This design was run with modified .lib files in place of the original ASAP7 PDK's. Gate delays, capacitances and power were changed (see the excerpt below), so these are not the results of the original ASAP7. The PDK's .lef, .gds and wire RC files are unchanged.

<file path="src/rtl/hack_pkg.sv">
// Shared Hack boot-path definitions: loader state encoding and ROM geometry.
package hack_pkg;

  localparam int HACK_ROM_ADDR_W = 15;
  localparam int HACK_WORD_W     = 16;

  localparam logic [2:0] HDR_HI  = 3'd0;
  localparam logic [2:0] HDR_LO  = 3'd1;
  localparam logic [2:0] DATA_HI = 3'd2;
  localparam logic [2:0] DATA_LO = 3'd3;
  localparam logic [2:0] DONE    = 3'd4;
  localparam logic [2:0] ERR     = 3'd5;

  // States in which an idle host link counts towards the timeout.
  function automatic logic is_timed_state(input logic [2:0] st);
    return (st == HDR_LO) || (st == DATA_HI) || (st == DATA_LO);
  endfunction

endpackage

</file>
<file path="src/rtl/hack_rom_loader_byte_pair_assembler.sv">
// Joins an MSB-first byte pair into one ROM word; the word is valid on the low byte.
module byte_pair_assembler
  import hack_pkg::*;
(
  input  logic                   clk,
  input  logic                   reset,
  input  logic                   i_clear,
  input  logic                   i_hi_en,
  input  logic                   i_lo_en,
  input  logic [7:0]             i_data,
  output logic [HACK_WORD_W-1:0] o_word,
  output logic                   o_word_valid
);

  logic [7:0] r_hi;

  // High-byte holding register.
  always_ff @(posedge clk or posedge reset) begin
    if (reset) begin
      r_hi <= 8'h00;
    end else if (i_clear) begin
      r_hi <= 8'h00;
    end else if (i_hi_en) begin
      r_hi <= i_data;
    end else begin
      r_hi <= r_hi;
    end
  end

  assign o_word       = {r_hi, i_data};
  assign o_word_valid = i_lo_en;

endmodule

</file>
<file path="src/rtl/hack_rom_loader.sv">
// Boot loader: streams a length-prefixed image into the Hack instruction ROM,
// holding the CPU in reset until the whole image is written.
module hack_rom_loader
  import hack_pkg::*;
#(
  parameter int ADDR_W         = HACK_ROM_ADDR_W,
  parameter int MAX_WORDS      = 32768,
  parameter int TIMEOUT_CYCLES = 1000000
) (
  input  logic              clk,
  input  logic              reset,
  input  logic [7:0]        rx_data,
  input  logic              rx_valid,
  input  logic              reload,
  output logic [ADDR_W-1:0] rom_addr,
  output logic [15:0]       rom_wdata,
  output logic              rom_we,
  output logic              cpu_reset,
  output logic              done,
  output logic              error,
  output logic [15:0]       words_loaded
);

  localparam int TMO_W = (TIMEOUT_CYCLES > 2) ? $clog2(TIMEOUT_CYCLES) : 1;
  // ERR is taken on the edge where the idle count would reach TIMEOUT_CYCLES-1.
  localparam logic [TMO_W-1:0] TMO_LAST = TMO_W'(TIMEOUT_CYCLES - 2);

  logic [2:0]              r_state;
  logic [2:0]              w_state_nxt;
  logic [15:0]             r_n;
  logic [15:0]             w_n_full;
  logic [15:0]             w_wl_inc;
  logic [TMO_W-1:0]        r_tmo;
  logic                    w_tmo_hit;
  logic                    w_hi_en;
  logic                    w_lo_en;
  logic                    w_last;
  logic [HACK_WORD_W-1:0]  w_word;
  logic                    w_write;
  logic [ADDR_W-1:0]       r_rom_addr;
  logic [15:0]             r_rom_wdata;
  logic                    r_rom_we;
  logic                    r_cpu_reset;
  logic                    r_done;
  logic                    r_error;
  logic [15:0]             r_words_loaded;

  byte_pair_assembler u_bpa (
    .clk          (clk),
    .reset        (reset),
    .i_clear      (reload),
    .i_hi_en      (w_hi_en),
    .i_lo_en      (w_lo_en),
    .i_data       (rx_data),
    .o_word       (w_word),
    .o_word_valid (w_write)
  );

  // Next-state decode; reload overrides everything including a same-cycle byte.
  always_comb begin
    w_state_nxt = r_state;
    w_hi_en     = 1'b0;
    w_lo_en     = 1'b0;
    w_last      = 1'b0;
    w_tmo_hit   = 1'b0;
    w_n_full    = {r_n[15:8], rx_data};
    w_wl_inc    = r_words_loaded + 16'd1;
    if (!rx_valid && is_timed_state(r_state) && (r_tmo == TMO_LAST)) begin
      w_tmo_hit = 1'b1;
    end else begin
      w_tmo_hit = 1'b0;
    end
    if (reload) begin
      w_state_nxt = HDR_HI;
    end else begin
      case (r_state)
        HDR_HI: begin
          if (rx_valid) w_state_nxt = HDR_LO;
          else          w_state_nxt = HDR_HI;
        end
        HDR_LO: begin
          if (rx_valid) begin
            if (w_n_full == 16'd0)                          w_state_nxt = DONE;
            else if ({16'd0, w_n_full} > 32'(MAX_WORDS))    w_state_nxt = ERR;
            else                                            w_state_nxt = DATA_HI;
          end else if (w_tmo_hit) begin
            w_state_nxt = ERR;
          end else begin
            w_state_nxt = HDR_LO;
          end
        end
        DATA_HI: begin
          if (rx_valid) begin
            w_hi_en     = 1'b1;
            w_state_nxt = DATA_LO;
          end else if (w_tmo_hit) begin
            w_state_nxt = ERR;
          end else begin
            w_state_nxt = DATA_HI;
          end
        end
        DATA_LO: begin
          if (rx_valid) begin
            w_lo_en = 1'b1;
            if (w_wl_inc == r_n) begin
              w_last      = 1'b1;
              w_state_nxt = DONE;
            end else begin
              w_state_nxt = DATA_HI;
            end
          end else if (w_tmo_hit) begin
            w_state_nxt = ERR;
          end else begin
            w_state_nxt = DATA_LO;
          end
        end
        DONE:    w_state_nxt = DONE;
        ERR:     w_state_nxt = ERR;
        default: w_state_nxt = HDR_HI;
      endcase
    end
  end

  // State, header length, idle counter and word counter.
  always_ff @(posedge clk or posedge reset) begin
    if (reset) begin
      r_state        <= HDR_HI;
      r_n            <= 16'd0;
      r_tmo          <= '0;
      r_words_loaded <= 16'd0;
    end else begin
      r_state <= w_state_nxt;
      if (reload) begin
        r_n <= 16'd0;
      end else if (rx_valid && (r_state == HDR_HI)) begin
        r_n[15:8] <= rx_data;
      end else if (rx_valid && (r_state == HDR_LO)) begin
        r_n <= w_n_full;
      end else begin
        r_n <= r_n;
      end
      if (reload || rx_valid || (w_state_nxt != r_state)) begin
        r_tmo <= '0;
      end else if (is_timed_state(r_state)) begin
        r_tmo <= r_tmo + {{(TMO_W-1){1'b0}}, 1'b1};
      end else begin
        r_tmo <= r_tmo;
      end
      if (reload) begin
        r_words_loaded <= 16'd0;
      end else if (w_write) begin
        r_words_loaded <= w_wl_inc;
      end else begin
        r_words_loaded <= r_words_loaded;
      end
    end
  end

  // Registered ROM port and status; cpu_reset stays high through the last write.
  always_ff @(posedge clk or posedge reset) begin
    if (reset) begin
      r_rom_addr  <= '0;
      r_rom_wdata <= 16'd0;
      r_rom_we    <= 1'b0;
      r_cpu_reset <= 1'b1;
      r_done      <= 1'b0;
      r_error     <= 1'b0;
    end else begin
      r_rom_we <= w_write;
      if (w_write) begin
        r_rom_addr  <= r_words_loaded[ADDR_W-1:0];
        r_rom_wdata <= w_word;
      end else begin
        r_rom_addr  <= r_rom_addr;
        r_rom_wdata <= r_rom_wdata;
      end
      r_cpu_reset <= (w_state_nxt != DONE) || w_last;
      r_done      <= (w_state_nxt == DONE);
      r_error     <= (w_state_nxt == ERR);
    end
  end

  assign rom_addr     = r_rom_addr;
  assign rom_wdata    = r_rom_wdata;
  assign rom_we       = r_rom_we;
  assign cpu_reset    = r_cpu_reset;
  assign done         = r_done;
  assign error        = r_error;
  assign words_loaded = r_words_loaded;

endmodule

</file>
<file path="config.mk">
export PLATFORM = asap7
export DESIGN_NAME = hack_rom_loader
export DESIGN_NICKNAME = d
export VERILOG_FILES = /design/src/rtl/hack_pkg.sv /design/src/rtl/hack_rom_loader_byte_pair_assembler.sv /design/src/rtl/hack_rom_loader.sv
export SDC_FILE = /design/constraint.sdc
export NUM_CORES = 1
export LEC_CHECK = 0
export ABC_AREA = 1
export BUFFER_PORTS_ARGS = -buffer_cell BUFx2_ASAP7_75t_R
export CORE_UTILIZATION = 50
export CORNER = WC
export DETAILED_ROUTE_END_ITERATION = 10
export GPL_TIMING_DRIVEN = 0
export PLACE_DENSITY_LB_ADDON = 0.12
export RECOVER_POWER = 25
export SLEW_MARGIN = 0
export SYNTH_ARGS = -nofsm -noshare
export SYNTH_HDL_FRONTEND = slang
export SYNTH_SLANG_ARGS = --single-unit
export TNS_END_PERCENT = 50
export WC_NLDM_LIB_FILES = /design/modified/asap7sc7p5t_AO_RVT_SS_nldm_211120.lib /design/modified/asap7sc7p5t_INVBUF_RVT_SS_nldm_220122.lib /design/modified/asap7sc7p5t_OA_RVT_SS_nldm_211120.lib /design/modified/asap7sc7p5t_SIMPLE_RVT_SS_nldm_211120.lib /design/modified/asap7sc7p5t_SEQ_RVT_SS_nldm_220123.lib
</file>
<file path="constraint.sdc">
# times in ps, capacitances in fF
create_clock -name clk -period 860 [get_ports clk]
set_input_delay 129 -clock clk [delete_from_list [all_inputs] [get_ports clk]]
set_output_delay 129 -clock clk [all_outputs]
set_load 0.5 [all_outputs]
</file>
<file path="asap7_excerpts/config.mk">
# Some lines of asap7/config.mk
# A value set with ?= is a default, which the design's own settings replace.
export DONT_USE_CELLS          = *x1p*_ASAP7* *xp*_ASAP7*
export DONT_USE_CELLS          += SDF* ICG*
export IO_PLACER_H             ?= M4
export IO_PLACER_V             ?= M5
export PLACE_DENSITY ?= 0.60
export MIN_ROUTING_LAYER       ?= M2
export MIN_CLK_ROUTING_LAYER   ?= M4
export MAX_ROUTING_LAYER       ?= M7
</file>
<file path="asap7_excerpts/tech.lef">
# Some lines of asap7/lef/asap7_tech_1x_201209.lef
LAYER M1
  TYPE ROUTING ;
  DIRECTION VERTICAL ;
  PITCH 0.036 ;
  WIDTH 0.018 ;
END M1
LAYER M2
  TYPE ROUTING ;
  DIRECTION HORIZONTAL ;
  WIDTH 0.018 ;
  PITCH 0.045 0.036 ;
END M2
LAYER M3
  TYPE ROUTING ;
  DIRECTION VERTICAL ;
  PITCH 0.036 ;
  WIDTH 0.018 ;
END M3
LAYER M4
  TYPE ROUTING ;
  DIRECTION HORIZONTAL ;
  PITCH 0.048 ;
  WIDTH 0.024 ;
END M4
LAYER M5
  TYPE ROUTING ;
  DIRECTION VERTICAL ;
  PITCH 0.048 ;
  WIDTH 0.024 ;
END M5
LAYER M6
  TYPE ROUTING ;
  DIRECTION HORIZONTAL ;
  PITCH 0.064 ;
  WIDTH 0.032 ;
END M6
LAYER M7
  TYPE ROUTING ;
  DIRECTION VERTICAL ;
  PITCH 0.064 ;
  WIDTH 0.032 ;
  TYPE ROUTING ;
  DIRECTION VERTICAL ;
END M7
# Some lines of asap7/lef/asap7sc7p5t_28_R_1x_220121a.lef
SITE asap7sc7p5t
  CLASS CORE ;
  SIZE 0.054 BY 0.270 ;
END asap7sc7p5t
</file>
<file path="asap7_excerpts/setRC.tcl">
# Some lines of asap7/setRC.tcl
# kohm/um and fF/um, for estimates until the routed wires are extracted.
set_layer_rc -layer M2 -resistance 4.62311E-02 -capacitance 1.84542E-01
set_layer_rc -layer M3 -resistance 3.63251E-02 -capacitance 1.53955E-01
set_layer_rc -layer M4 -resistance 2.03083E-02 -capacitance 1.89434E-01
set_layer_rc -layer M5 -resistance 1.93005E-02 -capacitance 1.71593E-01
set_layer_rc -layer M6 -resistance 1.18619E-02 -capacitance 1.76146E-01
set_layer_rc -layer M7 -resistance 1.25311E-02 -capacitance 1.47030E-01
set_wire_rc -signal -resistance 3.23151E-02 -capacitance 1.73323E-01
set_wire_rc -clock -resistance 5.13971E-02 -capacitance 1.44549E-01
</file>
<file path="asap7_excerpts/modified/cells.lib">
/* modified .lib (not the original values) */
/* An excerpt, not the whole library; the values are the modified ones that the flow read. Cells:
   for some kinds of gate, the type with the most instances after synthesis (run 1). Some cells of
   the worst setup path after synthesis (run 1) are included. Delay tables are given for some arcs
   of that path, cut to the rows and columns near its slews and loads. Further tables are examples,
   with their first few index points only. All files have the units and conditions of the first.
   Everything else is left out. */
/* /design/modified/asap7sc7p5t_AO_RVT_SS_nldm_211120.lib (modified) */
library (asap7sc7p5t_AO_RVT_SS_nldm_211120) {
  delay_model : table_lookup;
  capacitive_load_unit (1,ff);
  leakage_power_unit : "1pW";
  time_unit : "1ps";
  voltage_unit : "1V";
  nom_voltage : 0.63;
  lu_table_template (delay_template_7x7_x1) {
    variable_1 : input_net_transition;
    variable_2 : total_output_net_capacitance;
  }
  cell (AO21x1_ASAP7_75t_R) {
    area : 0.08748;
    leakage_power () {
      value : 1882.77;
    }
    pin (Y) {
      direction : output;
      function : "(A1 * A2) + (B)";
      timing () {
        related_pin : "A1";
        timing_sense : positive_unate;
        timing_type : combinational;
        cell_rise (delay_template_7x7_x1) {
          index_1 ("5, 10");
          index_2 ("0.72, 1.44, 2.88");
          values ( \
            "31.6442, 38.3779, 50.7839", \
            "33.2636, 40.0012, 52.4055" \
          );
        }
      }
    }
    pin (A1) {
      direction : input;
      capacitance : 0.586537;
    }
    pin (A2) {
      direction : input;
      capacitance : 0.602207;
    }
    pin (B) {
      direction : input;
      capacitance : 0.603221;
    }
  }
}
/* /design/modified/asap7sc7p5t_INVBUF_RVT_SS_nldm_220122.lib (modified) */
library (asap7sc7p5t_INVBUF_RVT_SS_nldm_211120) {
  lu_table_template (delay_template_7x7_x1) {
    variable_1 : input_net_transition;
    variable_2 : total_output_net_capacitance;
  }
  power_lut_template (power_template_7x7_x1) {
    variable_1 : input_transition_time;
    variable_2 : total_output_net_capacitance;
  }
  cell (BUFx12f_ASAP7_75t_R) {
    area : 0.26244;
    pin (Y) {
      direction : output;
      function : "A";
      timing () {
        related_pin : "A";
        timing_sense : positive_unate;
        timing_type : combinational;
        cell_rise (delay_template_7x7_x1) {
          index_1 ("40, 80");
          index_2 ("11.52, 23.04, 46.08");
          values ( \
            "27.3055, 32.4237, 42.1338", \
            "34.1731, 39.4408, 49.1906" \
          );
        }
      }
    }
    pin (A) {
      direction : input;
      capacitance : 2.00173;
    }
  }
  cell (BUFx2_ASAP7_75t_R) {
    area : 0.0729;
    leakage_power () {
      value : 1565.3;
    }
    pin (Y) {
      direction : output;
      function : "A";
    }
    pin (A) {
      direction : input;
      capacitance : 0.46598;
    }
  }
  cell (INVx11_ASAP7_75t_R) {
    area : 0.18954;
    pin (Y) {
      direction : output;
      function : "!A";
      timing () {
        related_pin : "A";
        timing_sense : negative_unate;
        timing_type : combinational;
        cell_fall (delay_template_7x7_x1) {
          index_1 ("20, 40, 80");
          index_2 ("5.76, 11.52");
          values ( \
            "9.52872, 12.2789", \
            "12.6653, 16.5546", \
            "16.8361, 22.2659" \
          );
        }
      }
    }
    pin (A) {
      direction : input;
      capacitance : 6.45106;
    }
  }
  cell (INVx1_ASAP7_75t_R) {
    area : 0.04374;
    leakage_power () {
      value : 565.726;
    }
    pin (Y) {
      direction : output;
      function : "!A";
      internal_power () {
        related_pin : "A";
        rise_power (power_template_7x7_x1) {
          index_1 ("5, 10");
          index_2 ("0.72, 1.44");
          values ( \
            "0.124642, 0.126566", \
            "0.121079, 0.123821" \
          );
        }
      }
    }
    pin (A) {
      direction : input;
      capacitance : 0.636643;
    }
  }
}
/* /design/modified/asap7sc7p5t_OA_RVT_SS_nldm_211120.lib (modified) */
library (asap7sc7p5t_OA_RVT_SS_nldm_211120) {
  lu_table_template (delay_template_7x7_x1) {
    variable_1 : input_net_transition;
    variable_2 : total_output_net_capacitance;
  }
  cell (OAI21x1_ASAP7_75t_R) {
    area : 0.11664;
    leakage_power () {
      value : 2157.41;
    }
    pin (Y) {
      direction : output;
      function : "(!A1 * !A2) + (!B)";
      timing () {
        related_pin : "A2";
        timing_sense : negative_unate;
        timing_type : combinational;
        cell_fall (delay_template_7x7_x1) {
          index_1 ("20, 40, 80");
          index_2 ("1.44, 2.88, 5.76, 11.52");
          values ( \
            "15.5125, 20.8523, 31.5868, 52.9515", \
            "19.3197, 25.3192, 36.1706, 57.4068", \
            "25.1942, 32.4322, 44.7925, 66.6379" \
          );
        }
      }
    }
    pin (A1) {
      direction : input;
      capacitance : 1.32643;
    }
    pin (A2) {
      direction : input;
      capacitance : 1.12793;
    }
    pin (B) {
      direction : input;
      capacitance : 1.50615;
    }
  }
}
/* /design/modified/asap7sc7p5t_SIMPLE_RVT_SS_nldm_211120.lib (modified) */
library (asap7sc7p5t_SIMPLE_RVT_SS_nldm_211120) {
  lu_table_template (delay_template_7x7_x1) {
    variable_1 : input_net_transition;
    variable_2 : total_output_net_capacitance;
  }
  power_lut_template (power_template_7x7_x1) {
    variable_1 : input_transition_time;
    variable_2 : total_output_net_capacitance;
  }
  cell (AND4x1_ASAP7_75t_R) {
    area : 0.10206;
    leakage_power () {
      value : 857.708;
    }
    pin (Y) {
      direction : output;
      function : "(A * B * C * D)";
      timing () {
        related_pin : "A";
        timing_sense : positive_unate;
        timing_type : combinational;
        cell_rise (delay_template_7x7_x1) {
          index_1 ("5, 10");
          index_2 ("0.72, 1.44, 2.88");
          values ( \
            "45.0601, 52.5518, 65.2649", \
            "46.2544, 53.7194, 66.3376" \
          );
        }
      }
    }
    pin (A) {
      direction : input;
      capacitance : 0.558592;
    }
    pin (B) {
      direction : input;
      capacitance : 0.51605;
    }
    pin (C) {
      direction : input;
      capacitance : 0.512382;
    }
    pin (D) {
      direction : input;
      capacitance : 0.531746;
    }
  }
  cell (NAND2x1_ASAP7_75t_R) {
    area : 0.08748;
    leakage_power () {
      value : 764.925;
    }
    pin (Y) {
      direction : output;
      function : "(!A) + (!B)";
      internal_power () {
        related_pin : "B";
        rise_power (power_template_7x7_x1) {
          index_1 ("5, 10, 20");
          index_2 ("0.72, 1.44, 2.88");
          values ( \
            "0.151737, 0.156483, 0.159936", \
            "0.145505, 0.151448, 0.155564", \
            "0.140666, 0.143872, 0.149872" \
          );
        }
      }
    }
    pin (A) {
      direction : input;
      capacitance : 1.29486;
    }
    pin (B) {
      direction : input;
      capacitance : 1.29422;
    }
  }
  cell (NAND2x2_ASAP7_75t_R) {
    area : 0.1458;
    pin (Y) {
      direction : output;
      function : "(!A) + (!B)";
      timing () {
        related_pin : "A";
        timing_sense : negative_unate;
        timing_type : combinational;
        cell_rise (delay_template_7x7_x1) {
          index_1 ("5, 10, 20, 40, 80");
          index_2 ("5.76, 11.52");
          values ( \
            "23.8847, 39.1224", \
            "25.2838, 40.4909", \
            "28.1565, 43.4986", \
            "34.4698, 49.7323", \
            "46.0268, 61.8975" \
          );
        }
      }
    }
    pin (A) {
      direction : input;
      capacitance : 2.50771;
    }
    pin (B) {
      direction : input;
      capacitance : 2.67533;
    }
  }
  cell (NAND3x1_ASAP7_75t_R) {
    area : 0.16038;
    pin (Y) {
      direction : output;
      function : "(!A) + (!B) + (!C)";
      timing () {
        related_pin : "B";
        timing_sense : negative_unate;
        timing_type : combinational;
        cell_fall (delay_template_7x7_x1) {
          index_1 ("20, 40, 80");
          index_2 ("1.44, 2.88, 5.76");
          values ( \
            "15.8195, 20.9553, 31.1244", \
            "19.3337, 25.1354, 35.4985", \
            "24.1982, 31.4242, 43.4996" \
          );
        }
      }
    }
    pin (A) {
      direction : input;
      capacitance : 1.68742;
    }
    pin (B) {
      direction : input;
      capacitance : 1.63955;
    }
    pin (C) {
      direction : input;
      capacitance : 1.56699;
    }
  }
  cell (NOR2x1_ASAP7_75t_R) {
    area : 0.08748;
    leakage_power () {
      value : 960.296;
    }
    pin (Y) {
      direction : output;
      function : "(!A * !B)";
    }
    pin (A) {
      direction : input;
      capacitance : 1.20346;
    }
    pin (B) {
      direction : input;
      capacitance : 1.22324;
    }
  }
  cell (NOR2x2_ASAP7_75t_R) {
    area : 0.1458;
    pin (Y) {
      direction : output;
      function : "(!A * !B)";
      timing () {
        related_pin : "B";
        timing_sense : negative_unate;
        timing_type : combinational;
        cell_rise (delay_template_7x7_x1) {
          index_1 ("20, 40");
          index_2 ("1.44, 2.88");
          values ( \
            "20.0137, 25.7764", \
            "24.8912, 32.4922" \
          );
        }
      }
    }
    pin (A) {
      direction : input;
      capacitance : 2.31697;
    }
    pin (B) {
      direction : input;
      capacitance : 2.46684;
    }
  }
  cell (OR3x1_ASAP7_75t_R) {
    area : 0.08748;
    leakage_power () {
      value : 973.409;
    }
    pin (Y) {
      direction : output;
      function : "(A) + (B) + (C)";
      timing () {
        related_pin : "A";
        timing_sense : positive_unate;
        timing_type : combinational;
        cell_rise (delay_template_7x7_x1) {
          index_1 ("5, 10");
          index_2 ("0.72, 1.44, 2.88");
          values ( \
            "23.486, 29.4358, 40.8369", \
            "25.6151, 31.5942, 43.049" \
          );
        }
      }
    }
    pin (A) {
      direction : input;
      capacitance : 0.58213;
    }
    pin (B) {
      direction : input;
      capacitance : 0.541557;
    }
    pin (C) {
      direction : input;
      capacitance : 0.542109;
    }
  }
  cell (TIEHIx1_ASAP7_75t_R) {
    area : 0.04374;
    leakage_power () {
      value : 0.891531;
    }
    pin (H) {
      direction : output;
      function : "1";
    }
  }
  cell (XOR2x2_ASAP7_75t_R) {
    area : 0.16038;
    leakage_power () {
      value : 2271.16;
    }
    pin (Y) {
      direction : output;
      function : "(A * !B) + (!A * B)";
      timing () {
        related_pin : "A";
        timing_sense : positive_unate;
        timing_type : combinational;
        when : "!B";
        cell_rise (delay_template_7x7_x1) {
          index_1 ("5, 10, 20");
          index_2 ("1.44, 2.88");
          values ( \
            "43.4114, 51.4354", \
            "45.3256, 53.3324", \
            "48.6231, 56.6296" \
          );
        }
      }
    }
    pin (A) {
      direction : input;
      capacitance : 1.11838;
    }
    pin (B) {
      direction : input;
      capacitance : 1.18953;
    }
  }
}
/* /design/modified/asap7sc7p5t_SEQ_RVT_SS_nldm_220123.lib (modified) */
library (asap7sc7p5t_SEQ_RVT_SS_nldm_220123) {
  lu_table_template (delay_template_7x7) {
    variable_1 : input_net_transition;
    variable_2 : total_output_net_capacitance;
  }
  power_lut_template (passive_power_template_7x1) {
    variable_1 : input_transition_time;
  }
  cell (DFFASRHQNx1_ASAP7_75t_R) {
    area : 0.37908;
    leakage_power () {
      value : 3563.91;
    }
    pin (QN) {
      direction : output;
      function : "IQN";
      timing () {
        related_pin : "CLK";
        timing_sense : non_unate;
        timing_type : rising_edge;
        cell_rise (delay_template_7x7) {
          index_1 ("5, 10");
          index_2 ("0.72, 1.44, 2.88");
          values ( \
            "97.2803, 107.769, 125.161", \
            "99.6565, 110.164, 127.552" \
          );
        }
      }
    }
    pin (CLK) {
      direction : input;
      capacitance : 0.416623;
      internal_power () {
        when : "(!D * !RESETN * !SETN * !QN)";
        rise_power (passive_power_template_7x1) {
          index_1 ("5, 10");
          values ( \
            "0.195287, 0.19384" \
          );
        }
      }
    }
    pin (D) {
      direction : input;
      capacitance : 0.506699;
    }
    pin (RESETN) {
      direction : input;
      capacitance : 0.675864;
    }
    pin (SETN) {
      direction : input;
      capacitance : 0.985354;
    }
    ff (IQN,IQNN) {
      clear : "!SETN";
      clocked_on : "CLK";
      next_state : "!D";
      preset : "!RESETN";
    }
  }
}
</file>
# results with the modified .lib
Use of the excerpt's cells after synthesis (run 1)
Instances and area: INVx1 (number 166, area of all instances 7.261 um^2); DFFASRHQNx1 (number 98, area of all instances 37.150 um^2); NAND2x1 (number 86, area of all instances 7.523 um^2); NOR2x1 (number 50, area of all instances 4.374 um^2); OAI21x1 (number 49, area of all instances 5.715 um^2); AO21x1 (number 47, area of all instances 4.112 um^2); OR3x1 (number 34, area of all instances 2.974 um^2); NAND3x1 (number 23, area of all instances 3.689 um^2); BUFx2 (number 20, area of all instances 1.458 um^2); XOR2x2 (number 14, area of all instances 2.245 um^2); NAND2x2 (number 8, area of all instances 1.166 um^2); AND4x1 (number 7, area of all instances 0.714 um^2); BUFx12f (number 4, area of all instances 1.050 um^2); NOR2x2 (number 3, area of all instances 0.437 um^2); INVx11 (number 1, area of all instances 0.190 um^2); TIEHIx1 (number 1, area of all instances 0.044 um^2); other types (20) (number 110, area of all instances 14.259 um^2); total (number 721, area of all instances 94.362 um^2).

Worst setup path after synthesis (run 1), arc by arc
No wires, ideal clock.

Kind: flip-flop to flip-flop. Launch clock arrival: 0.0 ps.

Arcs: DFFASRHQNx1 (pins CLK -> QN, transitions rise -> rise, input transition 0.0 ps, fanout 1, output load 2.00 fF, cell delay 112.2 ps, output arrival 112.2 ps); BUFx12f (pins A -> Y, transitions rise -> rise, input transition 64.0 ps, fanout 8, output load 15.20 fF, cell delay 33.1 ps, output arrival 145.3 ps); INVx11 (pins A -> Y, transitions rise -> fall, input transition 20.1 ps, fanout 4, output load 5.86 fF, cell delay 9.6 ps, output arrival 154.8 ps); NAND2x2 (pins A -> Y, transitions fall -> rise, input transition 9.2 ps, fanout 6, output load 7.51 fF, cell delay 29.7 ps, output arrival 184.5 ps); NOR2x2 (pins A -> Y, transitions rise -> fall, input transition 52.3 ps, fanout 4, output load 6.72 fF, cell delay 50.8 ps, output arrival 235.3 ps); NAND2x2 (pins A -> Y, transitions fall -> rise, input transition 57.6 ps, fanout 6, output load 9.42 fF, cell delay 49.4 ps, output arrival 284.8 ps); OAI21x1 (pins A2 -> Y, transitions rise -> fall, input transition 68.4 ps, fanout 3, output load 3.31 fF, cell delay 32.2 ps, output arrival 316.9 ps); NAND2x1 (pins A -> Y, transitions fall -> rise, input transition 39.3 ps, fanout 1, output load 1.29 fF, cell delay 25.6 ps, output arrival 342.5 ps); NAND2x1 (pins B -> Y, transitions rise -> fall, input transition 28.3 ps, fanout 1, output load 1.29 fF, cell delay 15.3 ps, output arrival 357.8 ps); NAND2x1 (pins B -> Y, transitions fall -> rise, input transition 22.4 ps, fanout 1, output load 1.64 fF, cell delay 20.1 ps, output arrival 377.9 ps); NAND3x1 (pins B -> Y, transitions rise -> fall, input transition 28.9 ps, fanout 2, output load 3.10 fF, cell delay 23.6 ps, output arrival 401.5 ps); NOR2x2 (pins B -> Y, transitions fall -> rise, input transition 31.5 ps, fanout 1, output load 2.51 fF, cell delay 27.9 ps, output arrival 429.4 ps); NAND2x2 (pins A -> Y, transitions rise -> fall, input transition 35.7 ps, fanout 3, output load 2.29 fF, cell delay 16.2 ps, output arrival 445.5 ps); OAI21x1 (pins A2 -> Y, transitions fall -> rise, input transition 15.4 ps, fanout 3, output load 4.27 fF, cell delay 34.4 ps, output arrival 479.9 ps); NAND3x1 (pins A -> Y, transitions rise -> fall, input transition 62.9 ps, fanout 1, output load 1.29 fF, cell delay 20.5 ps, output arrival 500.4 ps); NAND2x1 (pins B -> Y, transitions fall -> rise, input transition 25.1 ps, fanout 2, output load 4.00 fF, cell delay 33.7 ps, output arrival 534.0 ps); BUFx12f (pins A -> Y, transitions rise -> rise, input transition 55.5 ps, fanout 10, output load 34.50 fF, cell delay 40.0 ps, output arrival 574.0 ps); NAND3x2 (pins A -> Y, transitions rise -> fall, input transition 37.3 ps, fanout 1, output load 1.22 fF, cell delay 14.0 ps, output arrival 588.0 ps); INVx2 (pins A -> Y, transitions fall -> rise, input transition 17.5 ps, fanout 1, output load 0.51 fF, cell delay 8.3 ps, output arrival 596.3 ps).

Arrival time: 596.3 ps. Data required time: 818.4 ps. Path slack: 222.0 ps.

# results with the modified .lib
==> results.ini, run 1 <==
[run_status]
status=completed

[critical_path]
cp-start-kind=flop
r2r-start=words_loaded[0]
endpoint=r_tmo[19]
worst_ep_required_time_ps=893
slowest_delay_ps=128
crit_path_max_fanout=10
cp-end-kind=flop
slowest_stage=DFFASRHQNx1
critPathLaunch=words_loaded[0]
worst-r2r-setup-slack_ps=161
path_cells=BUFx12f > INVx11 > NAND2x2 > NOR2x2 > NAND2x2 > OAI21x1 > NAND2x1 > NAND2x1 > NAND2x1 > NAND3x1 > NOR2x2 > NAND2x2 > OAI21x1 > NAND3x1 > NAND2x1 > BUFx12f > NAND3x2 > INVx2
worst-setup-path-type=reg2reg
crit_path_frequent_cell=NAND2x1
arrival_ps=732
r2r_cells=18
r2r_end=r_tmo[19]

[final_layout]
areaGrowthSynthToFinish_pct=14.65
fin_nets=904
drive_above_1_share_pct=23.97
n_antenna_cell=0

[placed_design]
place_hpwl_mm=1.339
pre_cts_ws_ps=175.7
gp_congestion=0.5771
numPortBuffers=61

[power]
p_leak_uw=0.9796
peakVddDrop_v=0.0008694
powerDensity_nw_per_um2=1844

[sta]
worst_pin_slew_ps=312.7
fmax_mhz=1431
slew_viol_final=0
tns_ps=0
rsz0062_at_grt=no
skew_ps=5.760
relSlewSlack_pct=2.267
setup_violations=0
hold_violations=0
timing.final.ws_setup_ps=161.2
fin_crit_sh_pct=81.26
period_needed_ps=698.8

[route]
drtAntennaViolNets=0
drtIter0Drc=141
routed_via_density=6.136
route.detailed.drc=0
routed_wl_mm=1.694
drt_pass1_iterations=4
num_vias=6118
wl_per_cell_um=1.699

[clock_tree]
cts.sinks=98
cts_buffer_depth=2
cts-root-buf=BUFx4
cts_tree=done
numCtsBuffers=9
cts.clk_slew.worst_paths_ps=34
insertion_delay_ps=70
postCtsSetupBuffers=0
htreeDepth=3
cts_resized=0
ctsHoldBuffers=0

[die]
rows=50
ios=63
core-area_um2=184.4
dieHeight_um=15.74
dieArea_um2=247.7
start_util_pct=51.16
dieWidth_um=15.74

[global_route]
grt_use_total_pct=8.596
overflow=0
grt_pass1_vias=5890
grt_pass1_wl_mm=2.764
grt_start_max_net_pins=37

[run]
drv_cap=0

[synthesis]
synth_warnings=1
synth_cell_type_count=36
synth_seq_cells=98
synthesis.area_um2=94.36
seq_area_frac_synth_pct=39.37
syn_inst=721
avgSynthCellArea_um2=0.1309

[min_path]
hp-class=reg2reg

[worst max-delay path, delay by kind of cell (launching register included)]
family                 cells  cell delay (ps)
AND/OR/NAND/NOR           12              352
flip-flops                 1              128
buffers and inverters      4               89
AO/OA/AOI/OAI              2               72
[cells by family after synthesis]
logic type,count (synthesis),share of synthesized area [%]
simple gates,249,30.55
buf+inv,241,14.29
compound gates,117,13.20
other cells,1,0.04635
xor+xnor,15,2.549
flops,98,39.37
[worst min-delay path by stage]
stage	cells past startpoint	startpoint	endpoint
2_1_floorplan	1	r_n[5]	r_n[5]
3_3_place_gp	1	r_n[5]	r_n[5]
3_5_place_dp	1	r_n[5]	r_n[5]
4_1_cts	2	reset	rom_wdata[5]
5_1_grt	1	r_n[5]	r_n[5]
6_report	1	r_n[5]	r_n[5]
[cells in the mapped netlist]
cell,instances,area (µm²)
AO21x1,47,4.112
BUFx6f,2,0.2916
AOI21x1,1,0.1166
OA211x2,1,0.1166
AND5x1,2,0.2333
DFFASRHQNx1,98,37.15
INVx3,3,0.2187
AO32x1,15,1.750
OR4x1,3,0.3062
NAND2x1,86,7.523
AND4x1,7,0.7144
BUFx4f,1,0.1166
BUFx3,8,0.6998
NAND3x2,22,6.415
OR5x1,1,0.1166
NOR2x2,3,0.4374
NAND3x1,23,3.689
BUFx12f,4,1.050
TIEHIx1,1,0.04374
INVx11,1,0.1895
AND2x2,6,0.5249
OR2x2,2,0.1750
XNOR2x2,1,0.1604
INVx5,1,0.1021
INVx1,166,7.261
XOR2x2,14,2.245
OA31x2,2,0.4374
OAI21x1,49,5.715
NAND2x2,8,1.166
INVx4,2,0.1750
OR3x1,34,2.974
BUFx2,20,1.458
INVx2,33,1.925
OA21x2,2,0.2041
AND3x1,2,0.1750
NOR2x1,50,4.374
[sequential cells by signal, summed over array words and instances (netlist names)]
register / cells
r_n: 16
error: 1
words_loaded: 16
u_bpa.r_hi: 8
r_tmo: 20
cpu_reset: 1
r_state: 3
rom_wdata: 16
rom_we: 1
rom_addr: 15
done: 1
[through the flow]
step | instance area (µm²) | cells | hold WS, ps | utilization (%) | power (µW)
after floorplan | 98.60 | 818 | 100.4 | - | 123.1
after global placement | 106.0 | 979 | 104.7 | 57.45 | 135.3
after detailed placement | 106.7 | 981 | 105.7 | 57.83 | 136.7
after CTS | 108.5 | 997 | 48.60 | 58.81 | 201.1
after global routing | 108.2 | 997 | 108.9 | 58.66 | 206.8
final | 108.2 | 997 | 103.1 | 58.66 | 199.5
[routing by layer]
layer	vias to the layer above	global-route usage, %	wire, µm
M1	2408	-	-
M2	3411	18.28	637
M3	254	19.21	906
M4	45	2.124	107
M5	0	1.958	43
M6	0	0	0
M7	-	0	0
[power breakdown]
part	internal, µW	switching, µW
Combinational	23.3	32.1
Clock	29.1	36.1
Sequential	73.0	4.97
Total	125	73.2
[final cells by class]
class	instances	area, µm²
Fill cell	995	76.25
Clock buffer	11	1.429
Buffer	35	3.616
Sequential cell	98	37.15
Tap cell	100	2.916
Clock inverter	5	0.3937
Timing Repair Buffer	63	4.841
Multi-Input combinational cell	381	43.68
Tie cell	98	4.287
Inverter	206	9.871
[cells in the final DEF, fill, tap and decap left out, types with 4 or more instances in the layout]
cell type	instances
OR3x1	34
BUFx2	83
INVx2	34
BUFx12f	4
DFFASRHQNx1	98
OAI21x1	49
NOR2x1	50
AO21x1	47
NAND2x1	86
NAND3x1	23
AND4x1	7
XOR2x2	14
AO32x1	15
INVx1	166
AND2x2	6
BUFx3	8
NAND2x2	8
NAND3x2	22
TIEHIx1	98
BUFx4	9
INVx3	5
No activity file was read; power rests on OpenSTA's default activity.
==> inputs of run 2 (changes only) <==
- clock period: 860 -> 660 ps (I/O delays scaled with it)
# results with the modified .lib
==> run 2 against run 1 <==
Against the previous run: via count grew 2.0%; first-iteration DRC count shrank 2.8%; sequential power grew 30%; sequential share of layout area shrank 1.1 points; combinational power grew 31%; hold slack lost 24 ps; final cell count grew 3.2%; core utilization grew 1.9 points; highest routed layer unchanged; critical path depth shrank 5; die area is the same; largest cell class unchanged; wire length grew 1.7%; fmax grew 8.3%.
==> results.ini, run 2 (synthesis gave the netlist of run 1 again) <==
[run_status]
status=completed  ; unchanged

[power]
power_uw=260.3  ; was 199.5 µW
peakVddDrop_v=0.001133  ; was 0.0008694 V
powerDensity_nw_per_um2=2329  ; was 1844 nW/µm²
p_leak_uw=1.063  ; was 0.9796 µW

[sta]
skew_ps=5.543  ; was 5.760 ps
worst_pin_slew_ps=314.5  ; was 312.7 ps
fin_crit_sh_pct=97.78  ; was 81.26%
relSlewSlack_pct=1.713  ; was 2.267%
period_needed_ps=645.3  ; was 698.8 ps
slew_viol_final=0  ; unchanged
setup_violations=0  ; unchanged
whs_ps=78.66  ; was 103.1 ps
fmax_mhz=1550  ; was 1431 MHz
hold_violations=0  ; unchanged

[critical_path]
worst-setup-path-type=reg2reg  ; unchanged
arrival_ps=681  ; was 732 ps
path_cells=INVx1 > NAND2x1 > AND2x2 > INVx2 > AND5x1 > NAND2x1 > OR2x2 > NAND2x1 > NAND2x1 > AOI21x1 > BUFx6f > NAND3x2 > INVx2  ; was BUFx12f > INVx11 > NAND2x2 > NOR2x2 > NAND2x2 > OAI21x1 > NAND2x1 > NAND2x1 > NAND2x1 > NAND3x1 > NOR2x2 > NAND2x2 > OAI21x1 > NAND3x1 > NAND2x1 > BUFx12f > NAND3x2 > INVx2
cp.depth=13  ; was 18
critPathBufInv=4  ; unchanged
crit_path_max_fanout=10  ; unchanged
cp-start-kind=flop  ; unchanged
crit_path_frequent_cell=NAND2x1  ; unchanged
slowest_delay_ps=129  ; was 128 ps
crit_family=simple AND/OR/NAND/NOR gates  ; unchanged
slowest_stage=DFFASRHQNx1  ; unchanged
worst_ep_required_time_ps=696  ; was 893 ps
r2r_cells=13  ; was 18
cp-end-kind=flop  ; unchanged

[clock_tree]
ctsHoldBuffers=0  ; unchanged
insertion_delay_ps=70  ; about the same
cts-root-buf=BUFx4  ; unchanged
cts_buffer_depth=2  ; unchanged
cts.clk_slew.worst_paths_ps=32  ; was 34 ps
cts.sinks=98  ; unchanged
numCtsBuffers=9  ; unchanged
cts_tree=done  ; unchanged
htreeDepth=3  ; unchanged

[final_layout]
regMostFlops=r_tmo  ; unchanged
post-route-util_pct=60.60  ; was 58.66%
largest_reg_flops=20  ; unchanged
drive_above_1_share_pct=27.66  ; was 23.97%
layout_common_cells=INVx1, DFFASRHQNx1, TIEHIx1  ; unchanged
multi_input_area_um2=44.28  ; was 43.68 µm²
layout_commonest_cell=INVx1  ; unchanged
areaGrowthSynthToFinish_pct=18.45  ; was 14.65%
ff_latch_area_um2=37.15  ; unchanged
nFillCells=985  ; was 995
n_antenna_cell=0  ; unchanged
fin_nets=936  ; was 904
final_area_um2=111.8  ; was 108.2 µm²

[min_path]
hp-class=in2async  ; was reg2reg

[route]
drt_pass1_iterations=3  ; was 4
routed_wl_mm=1.722  ; was 1.694 mm
drtIter0Drc=137  ; was 141
wl_per_cell_um=1.673  ; was 1.699 µm
route.detailed.drc=0  ; unchanged
routed_via_density=6.063  ; was 6.136
num_vias=6239  ; was 6118
drtAntennaViolNets=0  ; unchanged

[placed_design]
post_dp_cell_area_um2=106.7  ; unchanged
numPortBuffers=61  ; unchanged
gp_congestion=0.5771  ; unchanged
place_hpwl_mm=1.339  ; unchanged

[die]
rows=50  ; unchanged
core-area_um2=184.4  ; unchanged
dieArea_um2=247.7  ; unchanged
ios=63  ; unchanged
start_util_pct=51.16  ; unchanged
dieWidth_um=15.74  ; unchanged
dieHeight_um=15.74  ; unchanged

[global_route]
grt_pass1_wl_mm=2.808  ; was 2.764 mm
grt_start_max_net_pins=37  ; unchanged
grt_pass1_vias=6027  ; was 5890
grt_use_total_pct=8.710  ; was 8.596%
overflow=0  ; unchanged

[run]
drv_cap=0  ; unchanged

## run 2: cell types whose count changed in the layout (fill, tap and decap cells not counted), sizes merged
cell,previous run,this run
BUF,109,141
## run 2: cell type report
| class | count | area share [%] |
|---|---|---|
| Timing Repair Buffer | 95 | 7.044 |
| Inverter | 206 | 8.844 |
| Tie cell | 98 | 3.835 |
| Buffer | 35 | 3.183 |
| Clock inverter | 5 | 0.3522 |
| Clock buffer | 11 | 1.278 |
| Sequential cell | 98 | 33.24 |
| Multi-Input combinational cell | 381 | 39.62 |
| Tap cell | 100 | 2.609 |
## run 2: worst paths after layout
check | start | end | slack [ps]
max | r_state[0] | r_tmo[0] | 15
min | reset | rom_wdata[5] | 79
max reg2reg | r_state[0] | r_tmo[0] | 15
min reg2reg | r_n[5] | r_n[5] | 103
max in group asynchronous | reset | rom_addr[6] | 328
min in group clk | rx_data[4] | r_n[4] | 90
## run 2: worst reg2reg max path, stage delays in order, from the launching register on
cell	delay (ps)
DFFASRHQNx1	129
INVx1	45
NAND2x1	40
AND2x2	62
INVx2	23
AND5x1	71
NAND2x1	18
OR2x2	47
NAND2x1	30
NAND2x1	20
AOI21x1	38
BUFx6f	48
NAND3x2	32
INVx2	9
## run 2: metrics by stage
stage	setup TNS [ps]	setup slack, ps	instances
final	0	14.68	1029
after floorplan	0	22.02	818
after CTS	0	0.9848	1018
after detailed placement	-471.4	-24.26	981
after global placement	-466.6	-95.64	979
after global routing	-2.342	-0.9661	1029
## run 2: power by group
| part | total (µW) | internal (µW) | switching (µW) |
|---|---|---|---|
| Clock | 84.8 | 37.9 | 46.9 |
| Combinational | 73.9 | 30.8 | 42.3 |
| Sequential | 102 | 95.1 | 6.21 |
| Total | 260 | 164 | 95.4 |
## run 2: layer usage
layer	GRT usage, %	routed length, µm
M7	0	0
M6	0	0
M5	1.958	43
M4	2.124	115
M3	19.57	917
M2	18.44	645
## run 2: timing repair
action / CTS / global route
cloned: 0 / 0
pin swaps: 7 / 13
endpoints found under the setup margin: 20 / 21
setup buffers: 21 / 11
hold endpoints to repair: 0 / 0
gates resized for setup: 4 / 8
==> inputs of run 3 (changes only) <==
- CORE_MARGIN: default -> 1.5
# results with the modified .lib
==> run 3 against run 2 <==
Against the previous run: the flow now finishes with violations (max-slew violations); first-iteration DRC count fell by 8.0%; sequential share of layout area shrank 0.56 points; combinational power rose by 2%; worst setup slack gained 4.7 ps; hold slack better by 1.9 ps; sequential power hardly changed; cell area rose by 1.7%; die area grew 13%; critical path depth did not move; clock power rose by 14%; wire length grew 5.6%; sequential cell count unchanged; critical path type unchanged; largest cell class unchanged.
==> results.ini, run 3 (synthesis gave the netlist of run 1 again) <==
[run_status]
status=finished, violations left  ; was completed
failed_checks=max-slew violations

[final_layout]
n_antenna_cell=0  ; unchanged
areaGrowthSynthToFinish_pct=20.49  ; was 18.45%
regMostFlops=r_tmo  ; unchanged
post-route-util_pct=61.40  ; was 60.60%
fin_nets=946  ; was 936
layout_commonest_cell=INVx1  ; unchanged
nFillCells=1030  ; was 985
largest_reg_flops=20  ; unchanged
drive_above_1_share_pct=29.07  ; was 27.66%
layout_common_cells=INVx1, DFFASRHQNx1, TIEHIx1  ; unchanged

[run]
drv_cap=0  ; unchanged

[placed_design]
gp_congestion=0.5630  ; was 0.5771
place_hpwl_mm=1.388  ; was 1.339 mm
numPortBuffers=61  ; unchanged

[critical_path]
path_cells=OR2x2 > INVx1 > AND4x1 > NAND2x1 > INVx2 > NAND2x1 > NOR2x1 > NAND2x1 > NOR2x1 > NAND2x1 > XOR2x2 > NAND3x2 > INVx2  ; was INVx1 > NAND2x1 > AND2x2 > INVx2 > AND5x1 > NAND2x1 > OR2x2 > NAND2x1 > NAND2x1 > AOI21x1 > BUFx6f > NAND3x2 > INVx2
r2r_cells=13  ; unchanged
crit_path_max_fanout=3  ; was 10
r2r-start=r_tmo[4]  ; was r_state[0]
critPathLaunch=r_tmo[4]  ; was r_state[0]
slowest_delay_ps=149  ; was 129 ps
slowest_stage=DFFASRHQNx1  ; unchanged
worst-setup-path-type=reg2reg  ; unchanged
endpoint=r_tmo[19]  ; was r_tmo[0]
crit_path_frequent_cell=NAND2x1  ; unchanged
cp-start-kind=flop  ; unchanged
worst-r2r-setup-slack_ps=19  ; was 15 ps
cp-end-kind=flop  ; unchanged
arrival_ps=675  ; was 681 ps
r2r_end=r_tmo[19]  ; was r_tmo[0]
worst_ep_required_time_ps=695  ; was 696 ps

[clock_tree]
insertion_delay_ps=72  ; was 70 ps
htreeDepth=3  ; unchanged
numCtsBuffers=9  ; unchanged
cts_buffer_depth=2  ; unchanged
cts-root-buf=BUFx4  ; unchanged
ctsHoldBuffers=0  ; unchanged
cts_tree=done  ; unchanged
cts.clk_slew.worst_paths_ps=33  ; was 32 ps
cts.sinks=98  ; unchanged

[global_route]
grt_use_total_pct=7.913  ; was 8.710%
overflow=0  ; unchanged
grt_pass1_vias=6043  ; was 6027
grt_pass1_wl_mm=2.936  ; was 2.808 mm
grt_start_max_net_pins=38  ; was 37

[die]
core-area_um2=185.2  ; was 184.4 µm²
rows=50  ; unchanged
dieWidth_um=16.74  ; was 15.74 µm
dieHeight_um=16.74  ; was 15.74 µm
start_util_pct=50.96  ; was 51.16%
ios=63  ; unchanged
dieArea_um2=280.1  ; was 247.7 µm²

[route]
num_vias=6328  ; was 6239
route.detailed.drc=0  ; unchanged
routed_wl_mm=1.818  ; was 1.722 mm
wl_per_cell_um=1.750  ; was 1.673 µm
drtIter0Drc=126  ; was 137
drt_pass1_iterations=3  ; unchanged
drtAntennaViolNets=0  ; unchanged
routed_via_density=6.090  ; was 6.063

[sta]
tns_ps=0  ; unchanged
skew_ps=7.034  ; was 5.543 ps
slew_viol_final=32  ; was 0
worst_pin_slew_ps=323.1  ; was 314.5 ps
fmax_mhz=1561  ; was 1550 MHz
hold_violations=0  ; unchanged
whs_ps=80.59  ; was 78.66 ps
fin_crit_sh_pct=97.07  ; was 97.78%
relSlewSlack_pct=-0.9781  ; was 1.713%
period_needed_ps=640.6  ; was 645.3 ps
setup_violations=0  ; unchanged

[power]
peakVddDrop_v=0.001030  ; was 0.001133 V
power_uw=273.8  ; was 260.3 µW
p_leak_uw=1.104  ; was 1.063 µW
powerDensity_nw_per_um2=2408  ; was 2329 nW/µm²

[min_path]
hp-class=in2async  ; unchanged

==> run 3: where the power goes <==
group / internal, µW / switching (µW) / leakage, µW
logic: 32.1 / 42.7 / 0.900
clock network: 49.6 / 47.0 / 0.0332
registers: 95.1 / 6.19 / 0.171
==> run 3: timing repair <==
| action | in CTS | in global routing |
|---|---|---|
| pin swaps | 5 | 25 |
| cloned | 0 | 2 |
| hold endpoints to repair | 0 | 0 |
| endpoints found under the setup margin | 20 | 21 |
| resized for setup | 3 | 28 |
| setup buffers | 9 | 32 |
==> run 3: routing by layer <==
metal	global-route usage, %	part of all wire (%)	wire length (µm)	up-vias
M7	0	0	0	-
M5	1.503	1.8	33	0
M2	17.22	38	686	3541
M1	-	-	-	2490
M3	17.53	53	972	258
M4	1.980	6.9	126	39
M6	0	0	0	0
==> run 3: worst min path at each step <==
stage                        end  slack [ps]  startpoint
floorplan                 r_n[5]         100      r_n[5]
global placement          r_n[5]         105      r_n[5]
detailed placement        r_n[5]         106      r_n[5]
CTS                 rom_wdata[4]          24       reset
global route        rom_wdata[4]          85       reset
finish              rom_wdata[4]          81       reset
==> run 3: area by class of cell <==
class / instances / area (µm²) / share of cell area [%]
tap: 100 / 2.916 / 2.565
sequential: 98 / 37.15 / 32.67
multi-input combinational: 381 / 44.45 / 39.10
tie: 98 / 4.287 / 3.770
clock inverter: 4 / 0.3062 / 0.2693
clock buffer: 12 / 1.866 / 1.641
inverter: 206 / 9.944 / 8.746
buffer: 35 / 3.674 / 3.232
timing repair buffer: 105 / 9.098 / 8.002
==> run 3: worst max-delay path: cells and delay by family, from the launching register on <==
kind	cells	cell delay (ps)
xor+xnor	1	84
buf+inv	3	51
simple gates	9	319
flops	1	149
==> run 3: metrics by stage <==
step	instance area [µm²]	worst slack, ps	instances
final	113.7	19.36	1039
after global routing	113.7	-2.888	1039
after CTS	109.7	0.3171	1006
after detailed placement	106.6	-22.54	981
after global placement	106.0	-93.34	979
after floorplan	98.60	22.02	818
